===== config.mk =====
export PLATFORM = asap7
export DESIGN_NAME = pc_gen
export DESIGN_NICKNAME = d
export VERILOG_FILES = /design/src/rtl/pc_gen.sv
export SDC_FILE = /design/constraint.sdc
export NUM_CORES = 1
export LEC_CHECK = 0
export BUFFER_PORTS_ARGS = -buffer_cell BUFx4_ASAP7_75t_R
export CORE_MARGIN = 1
export CORE_UTILIZATION = 59
export CORNER = TC
export CTS_CLUSTER_SIZE = 24
export DETAILED_ROUTE_END_ITERATION = 8
export GPL_TIMING_DRIVEN = 0
export PLACE_DENSITY = 0.83
export SLEW_MARGIN = 30
export SYNTH_ARGS = -nofsm -noshare
export SYNTH_HDL_FRONTEND = slang
export SYNTH_SLANG_ARGS = --single-unit

===== constraint.sdc =====
# times in ps, capacitances in fF
create_clock -name clk -period 630 [get_ports clk]
set_input_delay 63 -clock clk [delete_from_list [all_inputs] [get_ports clk]]
set_output_delay 63 -clock clk [all_outputs]
set_load 2 [all_outputs]

===== src/rtl/pc_gen.sv =====
// Program-counter generator for the single-issue core: sequential/branch/jump/return
// target selection with trap redirect, stall hold, misaligned-target detection and a return-address stack.
module pc_gen #(
    parameter int                    ADDR_WIDTH = 32,
    parameter logic [ADDR_WIDTH-1:0] RESET_ADDR = 'h10074,
    parameter int                    IALIGN     = 4,
    parameter int                    RAS_DEPTH  = 4
) (
    input  logic                  clk,
    input  logic                  rst,
    input  logic [1:0]            ctrl_sel_i,
    input  logic [ADDR_WIDTH-1:0] offset_i,
    input  logic                  branch_tkn_i,
    input  logic [ADDR_WIDTH-1:0] tgt_addr_i,
    input  logic                  push_i,
    input  logic                  stall_i,
    input  logic                  trap_i,
    input  logic [ADDR_WIDTH-1:0] trap_vec_i,
    output logic [ADDR_WIDTH-1:0] pc_o,
    output logic [ADDR_WIDTH-1:0] pc_plus4_o,
    output logic                  pc_valid_o,
    output logic                  misalign_o,
    output logic                  ras_empty_o,
    output logic                  ras_full_o
);

    localparam int PTR_W = $clog2(RAS_DEPTH);
    localparam int OCC_W = PTR_W + 1;

    typedef enum logic [1:0] {
        SEL_NONE   = 2'b00,
        SEL_JUMP   = 2'b01,
        SEL_BRANCH = 2'b10,
        SEL_RETURN = 2'b11
    } ctrl_sel_e;

    logic [ADDR_WIDTH-1:0] pc_q;
    logic                  valid_q;
    logic                  misalign_q;
    logic [PTR_W-1:0]      ptr_q;
    logic [OCC_W-1:0]      occ_q;
    logic [ADDR_WIDTH-1:0] ras_mem [RAS_DEPTH];

    ctrl_sel_e               sel;
    logic signed [ADDR_WIDTH-1:0] offset_s;
    logic signed [ADDR_WIDTH-1:0] branch_tgt;
    logic [ADDR_WIDTH-1:0]   jump_tgt;
    logic [ADDR_WIDTH-1:0]   ras_top;
    logic [ADDR_WIDTH-1:0]   next_pc;
    logic                    next_misaligned;
    logic                    ras_empty;
    logic                    ras_full;
    logic                    do_pop;
    logic                    do_push;
    logic                    advance;
    logic                    ras_wr_en;
    logic [PTR_W-1:0]        ras_wr_idx;
    logic [PTR_W-1:0]        ptr_inc;
    logic [PTR_W-1:0]        ptr_dec;

    assign pc_o        = pc_q;
    assign pc_plus4_o  = pc_q + ADDR_WIDTH'(4);
    assign pc_valid_o  = valid_q;
    assign misalign_o  = misalign_q;
    assign ras_empty_o = ras_empty;
    assign ras_full_o  = ras_full;

    always_comb begin
        sel        = ctrl_sel_e'(ctrl_sel_i);
        offset_s   = $signed(offset_i);
        branch_tgt = $signed(pc_q) + offset_s;
        jump_tgt   = tgt_addr_i & ~ADDR_WIDTH'(1);
        ras_top    = ras_mem[ptr_q];
        ras_empty  = (occ_q == '0);
        ras_full   = (occ_q == OCC_W'(RAS_DEPTH));
        ptr_inc    = ptr_q + PTR_W'(1);
        ptr_dec    = ptr_q - PTR_W'(1);

        next_pc = pc_plus4_o;
        unique case (sel)
            SEL_NONE:   next_pc = pc_plus4_o;
            SEL_JUMP:   next_pc = jump_tgt;
            SEL_BRANCH: next_pc = branch_tkn_i ? ADDR_WIDTH'(branch_tgt) : pc_plus4_o;
            SEL_RETURN: next_pc = ras_empty ? jump_tgt : ras_top;
            default:    next_pc = pc_plus4_o;
        endcase

        // Jump/return targets already have bit 0 cleared, so with IALIGN=2 only a branch can trip this.
        next_misaligned = (IALIGN == 4) ? next_pc[1] : next_pc[0];

        advance = !rst && !trap_i && !stall_i && !next_misaligned;
        do_pop  = (sel == SEL_RETURN) && !ras_empty;
        do_push = push_i && ((sel == SEL_JUMP) || (sel == SEL_RETURN));

        // Pop+push replaces the top in place; a plain push lands one slot above it.
        ras_wr_en  = advance && do_push;
        ras_wr_idx = do_pop ? ptr_q : ptr_inc;
    end

    // ---- state update: control registers carry the reset ----
    always_ff @(posedge clk) begin
        if (rst) begin
            pc_q       <= RESET_ADDR;
            valid_q    <= 1'b0;
            misalign_q <= 1'b0;
            ptr_q      <= '0;
            occ_q      <= '0;
        end else begin
            valid_q <= 1'b1;
            if (trap_i) begin
                pc_q       <= trap_vec_i;
                misalign_q <= 1'b0;
            end else if (stall_i) begin
                misalign_q <= 1'b0;
            end else if (next_misaligned) begin
                misalign_q <= 1'b1;
            end else begin
                pc_q       <= next_pc;
                misalign_q <= 1'b0;
                if (do_push && !do_pop) begin
                    ptr_q <= ptr_inc;
                    if (!ras_full) begin
                        occ_q <= occ_q + OCC_W'(1);
                    end
                end else if (do_pop && !do_push) begin
                    ptr_q <= ptr_dec;
                    occ_q <= occ_q - OCC_W'(1);
                end
            end
        end
    end

    // ---- RAS storage: data only, validity is tracked by occ_q ----
    always_ff @(posedge clk) begin
        if (ras_wr_en) begin
            ras_mem[ras_wr_idx] <= pc_plus4_o;
        end
    end

endmodule


# Word level (Yosys, flattened, before mapping)
# Memory sizes are Yosys's and may differ from the RTL's. A register that Yosys moved wholly into a read port is not among the register bits.
# Index checks and enable logic that the tools add are counted.
[totals] register_bits=39 ramBits=128 inputBits=104 out_inout_bits=68 elab_cells=63 memories=1
[classes] add_sub_neg=6 n_eq_ne=7 mux=18 bitwise_logic=3 n_reduce_logical=23
[memory_table] name="ras_mem" words=4 word_bits=32 rd=1 rd_clocked_by_memory_dff=1 write_ports=1 line_no="42" rtl="logic [ADDR_WIDTH-1:0] ras_mem [RAS_DEPTH];"
[op_table] op="32-bit two-way mux" count=5
[op_table] op="32-bit one-hot mux with 4 select lines" count=1
[op_table] op="32-bit by 3-bit adder with 32-bit output (second input constant)" count=1
[op_table] op="32-bit adder" count=1
[op_table] op="2-bit two-way mux" count=5
[op_table] op="3-bit two-way mux" count=3
[op_table] op="1-bit logical AND" count=8
[op_table] op="1-bit zero test" count=7
[op_table] op="5-bit AND reduction" count=1
[op_table] op="2-bit equality test (second input constant)" count=2
[op_table] op="1-bit two-way mux" count=4
[op_table] op="2-bit != test (second input constant)" count=2
[op_table] op="4-bit AND reduction" count=1
[op_table] op="3-bit by 1-bit adder with 3-bit output (second input constant)" count=1
[op_table] op="3-bit equality test (second input constant)" count=1
[op_table] op="3-bit zero test" count=1
[op_table] op="1-bit NOT" count=3
[op_table] op="3-bit OR reduction" count=1
[op_table] op="3-bit by 1-bit subtractor with 3-bit output (second input constant)" count=1
[op_table] op="2-bit by 1-bit adder with 2-bit output (second input constant)" count=1
[op_table] op="2-bit by 1-bit equality test with 1-bit output (second input constant)" count=1
[op_table] op="2-bit zero test" count=1
[op_table] op="2-bit by 1-bit != test with 1-bit output (second input constant)" count=1
[op_table] op="2-bit AND reduction" count=1
[op_table] op="3 further kinds" count=3

# Depth between registers and ports, before layout
[depth] ltp_word=9 mapped_depth=13 ltp_nobuf=13

# Worst setup path after synthesis
# Ideal clock, no wire load.
[synth_path] path_type="register to register" from="register pc_q[4], in the netlist pc_o[4]" to="register pc_q[31], in the netlist pc_o[31]" setup_ps=20.1 arrival_time_ps=485.2 required_time_ps=609.9 slack_ps=124.7 path_stages_with_launch=11 path_buffers=0 period_less_slack_ps=505.3 cell_sequence="DFFHQNx1 -> OR5x1 -> OR5x1 -> OR3x1 -> OR4x1 -> OR3x1 -> OR5x1 -> XNOR2x2 -> AO221x1 -> AO21x1 -> OA211x2"
[synth_between] elab_chain_len=6 elab_cells_between_ends=7 classes_between="2 x add/sub; 5 x mux"
[synth_rtl] item="from (decl)" line_no="37" rtl="logic [ADDR_WIDTH-1:0] pc_q;"
[synth_rtl] item="from (signal assigned)" line_no="111" rtl="pc_q <= trap_vec_i;"
[synth_rtl] item="from (signal assigned)" line_no="118" rtl="pc_q <= next_pc;"
[synth_rtl] item="32-bit by 3-bit adder with 32-bit output *" line_no="62" rtl="assign pc_plus4_o = pc_q + ADDR_WIDTH'(4);"
[synth_rtl] item="net pc_plus4_o[31]" line_no="20" rtl="output logic [ADDR_WIDTH-1:0] pc_plus4_o,"
[synth_rtl] item="32-bit two-way mux" line_no="83" rtl="SEL_BRANCH: next_pc = branch_tkn_i ? ADDR_WIDTH'(branch_tgt) : pc_plus4_o;"
[synth_rtl] item="32-bit one-hot mux with 4 select lines *" line_no="80" rtl="unique case (sel)"
[synth_rtl] item="32-bit two-way mux *" line_no="115" rtl="end else if (next_misaligned) begin"
[synth_rtl] item="32-bit two-way mux *" line_no="113" rtl="end else if (stall_i) begin"
[synth_rtl] item="32-bit two-way mux *" line_no="110" rtl="if (trap_i) begin"
# The timed path passes the listed nets; every way through them passes the cells marked *. The select of a mux whose other input is x is not followed.
# A chain may end at the register's enable or synchronous reset.

# Worst setup path in the final report
[layout_path] from="register pc_q[5], in the netlist pc_o[5]" to="output port pc_plus4_o[30]"
[layout_between] elab_chain_len=1
[layout_rtl] item="32-bit by 3-bit adder with 32-bit output" line_no="62"
[layout_rtl] item="to (decl)" line_no="20"
# Every way passes these cells.

==> results.txt <==
TritonCTS sink count: 169. The die height was 18.8 µm; the pin count of the biggest net entering global routing was 17. The most common cell in the synthesized netlist is DFFHQNx1_ASAP7_75t_R.

The final clock period utilization by the worst path came out at 96.9%. Counting instances, the worst hold path has a depth of 3. After the last flow step, the layout net total stands at 1,681. The endpoint required time on the critical path was 567 ps; the remaining antenna violation count after routing was 0.

Via count of the routed design: 14.2k. The placement-stage worst setup slack is 75.7 ps. For the post-synth design cell area, the log shows 167 µm². The cell class contributing the biggest share of worst-path delay was simple AND/OR/NAND/NOR gates. Worst slew margin relative to its limit: 69.6%.

Startpoint of the tightest hold check path: trap_vec_i[22]. The number of buffers added by the clock tree synthesis step was 17; the ratio of cells with drive above 1 in the final layout was 46.7%. The run finished with clean final reports.

The final-report max-slew violation count is 0. The signal on the critical path passes through OR5x1, OR5x1, OR3x1, OR4x1, OR3x2, OR3x1, OR2x2, XNOR2x2, BUFx4. Dividing the detail-routed wire length by the instance count gives 2.79 µm.

The type of the worst setup path is reg -> out. The largest fanout of any net on the critical path is 7, and the path depth of the worst reg2reg path is 13. Counting flops and latches in the post-synthesis netlist gives 169. Of the post-synthesis cell area, the dominant cell type holds 29.4%. Row generation in the floorplan step produced 62 rows.

The growth of design area from synthesis to finish works out to 16.2%. The tree is rooted in a BUFx4_ASAP7_75t_R. After layout, the worst setup slack is 19.7 ps. Leakage power summed over all cells: 188 nW. The placeable core area was 281 µm².

The tools report the overall global routing resource usage as 16.0%. The run gives 33 as the number of library cell types mapped by synthesis. Number of buffers inserted by port buffering: 168.

Vias per cell: 8.31. The worst setup path is captured at an output port. The prevailing post-synth register cell was DFFHQNx1_ASAP7_75t_R.

For the final-layout setup total negative slack, the log shows 0 ps. Worst-path cell with the longest stage delay: DFFHQNx1_ASAP7_75t_R. No sink is reached through more buffers than the 2 on the longest clock path.

In this run the horizontal extent of the chip is 18.8 µm. The routed design has 4780 µm of wire. Setup violations remaining at the end of the flow were counted as 0. Summed over all instances, the cell type with the most area after synthesis is DFFHQNx1_ASAP7_75t_R. The arrival time of data at the critical path endpoint is 547 ps.

The endpoint identified for the worst register-to-register timing path is pc_o[28]. The count of synthesis-stage warnings from yosys was 1; the CTS clock-pin slew for the worst setup and hold paths was 17 ps. In the synthesized netlist the async set-or-reset flop fraction comes to 0%. The total power density per cell area works out to 5480 nW/µm². The total overflow left after global routing is 0.

TritonCTS built the clock tree. The flop-to-flop setup slack was 104 ps; the number of iterations in the first detailed-routing pass was 4. Averaged over all synthesized cells, the footprint is 0.121 µm².

Routability-driven placement finished with a final weighted congestion of 0.614. The largest single stage delay on the critical path is 65 ps. In this run the critical register-to-register path is launched from pc_o[0].

The critical path buffer and inverter count came out at 1. The run gives 2.34 mV as the highest ir drop seen on vdd. The commonest cells after synthesis are DFFHQNx1_ASAP7_75t_R (169), NAND2x1_ASAP7_75t_R (159), OA21x2_ASAP7_75t_R (146). The path class of the tightest hold or removal check is in -> reg. The tools report the boundary pin count as 172. The tools report the diode insertion count for antenna repair as 0.

The first global-routing pass estimated 7120 µm of wire. The H-tree was split into 4 levels. By area the synthesized netlist is led by DFFHQNx1_ASAP7_75t_R (29%), OA21x2_ASAP7_75t_R (8.9%), NAND2x1_ASAP7_75t_R (8.3%). Kind of launch point of the worst setup path: a flop.

The logs give 59.6% for the initial standard-cell utilization of the core and 311 for the number of DRC markers in iteration 0. The worst clock skew is 7.22 ps, and the total count of hold-check failures in the final report is 0. Setup repair after global routing left no endpoint under its margin. Synthesis produced a netlist with a net count of 1,490. Hold path endpoint: pc_o[22]. The clock latency at the later pin of the worst-skew pair was 88 ps; the number of maximum-capacitance constraint violations was 0. The smallest clock period supported by the final layout is computed as 610 ps. The run gives 355 µm² as the full die area. The transition time of the tightest slew-check pin was 97.2 ps; the number of global-route vias before repair was 12.7k. Counting every instance in the synthesized netlist gives 1,385.

After legalization and detailed placement, the total HPWL measured 3730 µm. The register area share after synthesis was 29.4%. The achievable frequency was 1.64 GHz; the DRC violations left was 0. In this run the worst setup path begins at pc_o[5].
-- cell usage in the layout, fill, tap and decap left out, types with 28 or more instances in the layout --
cell type / count
OA21x2_ASAP7_75t_R: 146
NAND2x1_ASAP7_75t_R: 159
BUFx4_ASAP7_75t_R: 169
DFFHQNx1_ASAP7_75t_R: 169
NOR2x1_ASAP7_75t_R: 43
INVx1_ASAP7_75t_R: 121
AND2x2_ASAP7_75t_R: 77
AO21x1_ASAP7_75t_R: 142
XNOR2x2_ASAP7_75t_R: 62
AO221x1_ASAP7_75t_R: 28
OR2x2_ASAP7_75t_R: 28
BUFx2_ASAP7_75t_R: 88
OR3x1_ASAP7_75t_R: 49
OA211x2_ASAP7_75t_R: 87
AND3x1_ASAP7_75t_R: 53
-- stage by stage --
step	power (mW)	std cells	utilization, %	cell area, µm²	hold slack, ps
after floorplan	0.681	1385	-	167	51.6
after global placement	0.757	1677	66.9	188	53.1
after detailed placement	0.759	1677	66.9	188	54.2
after CTS	1.06	1711	69.1	194	5.78
after global routing	1.09	1712	69.2	194	2.10
final	1.07	1712	69.2	194	5.89
-- layer usage --
layer	vias up	part of all wire, %	routed length, µm	GRT usage [%]
M4	150	17	800	5.30
M3	1356	47	2250	31.6
M1	5197	-	-	-
M2	7522	34	1610	37.9
M6	0	0.021	1	0
M5	4	2.6	123	2.99
M7	-	0	0	0
-- worst reg2reg max path: stages (launching register included) --
cell                  delay [ps]
DFFHQNx1_ASAP7_75t_R          75
INVx1_ASAP7_75t_R             43
AND2x2_ASAP7_75t_R            38
FAx1_ASAP7_75t_R              29
INVx1_ASAP7_75t_R             17
MAJx2_ASAP7_75t_R             31
MAJx2_ASAP7_75t_R             30
OA21x2_ASAP7_75t_R            32
AO21x1_ASAP7_75t_R            36
AO21x1_ASAP7_75t_R            38
AND4x1_ASAP7_75t_R            25
OR5x1_ASAP7_75t_R             53
AO222x2_ASAP7_75t_R           47
OA21x2_ASAP7_75t_R            25
-- kinds of logic (layout without fill, tap and decap cells) --
kind of cell             Yosys count  in the layout  share of synthesized area, %
AO/OA/AOI/OAI                    476            476                          31.2
XOR/XNOR                          86             86                          8.24
adder cells (fa/ha/maj)           13             13                          1.06
buffers and inverters            207            410                          6.91
flip-flops                       169            169                          29.4
AND/OR/NAND/NOR                  434            434                          23.1
-- area by class of cell --
| type | count | area [µm²] |
|---|---|---|
| Multi-Input combinational cell | 1009 | 107 |
| Fill cell | 1513 | 86.6 |
| Sequential cell | 169 | 49.3 |
| Timing Repair Buffer | 172 | 17.5 |
| Buffer | 86 | 6.27 |
| Clock buffer | 26 | 5.47 |
| Inverter | 121 | 5.29 |
| Tap cell | 124 | 3.62 |
| Clock inverter | 5 | 0.481 |
-- state kept, by name, indices dropped and copies added, names as in the netlist, named ones only --
signal	flops
ras_mem	128
pc_o	32
occ_q	3
ptr_q	2
misalign_o	1
pc_valid_o	1
-- timing repair --
item                                    in CTS  in global routing
resized for setup                            0                  1
hold buffers                                 0                  0
pin swaps                                    2                  1
setup buffers                                3                  1
endpoints found under the setup margin       2                  2
-- worst max-delay path by stage --
stage / end / cells past startpoint
global route: pc_plus4_o[30] / 9
floorplan: pc_o[31] / 10
global placement: pc_plus4_o[30] / 9
finish: pc_plus4_o[30] / 9
detailed placement: pc_plus4_o[30] / 9
CTS: pc_plus4_o[30] / 9
-- power by group --
| part | internal (mW) | switching [mW] |
|---|---|---|
| registers | 0.379 | 0.0326 |
| logic | 0.192 | 0.151 |
| clock network | 0.185 | 0.126 |
| total | 0.756 | 0.310 |
Note: power is estimated with default switching activity, not from simulation.
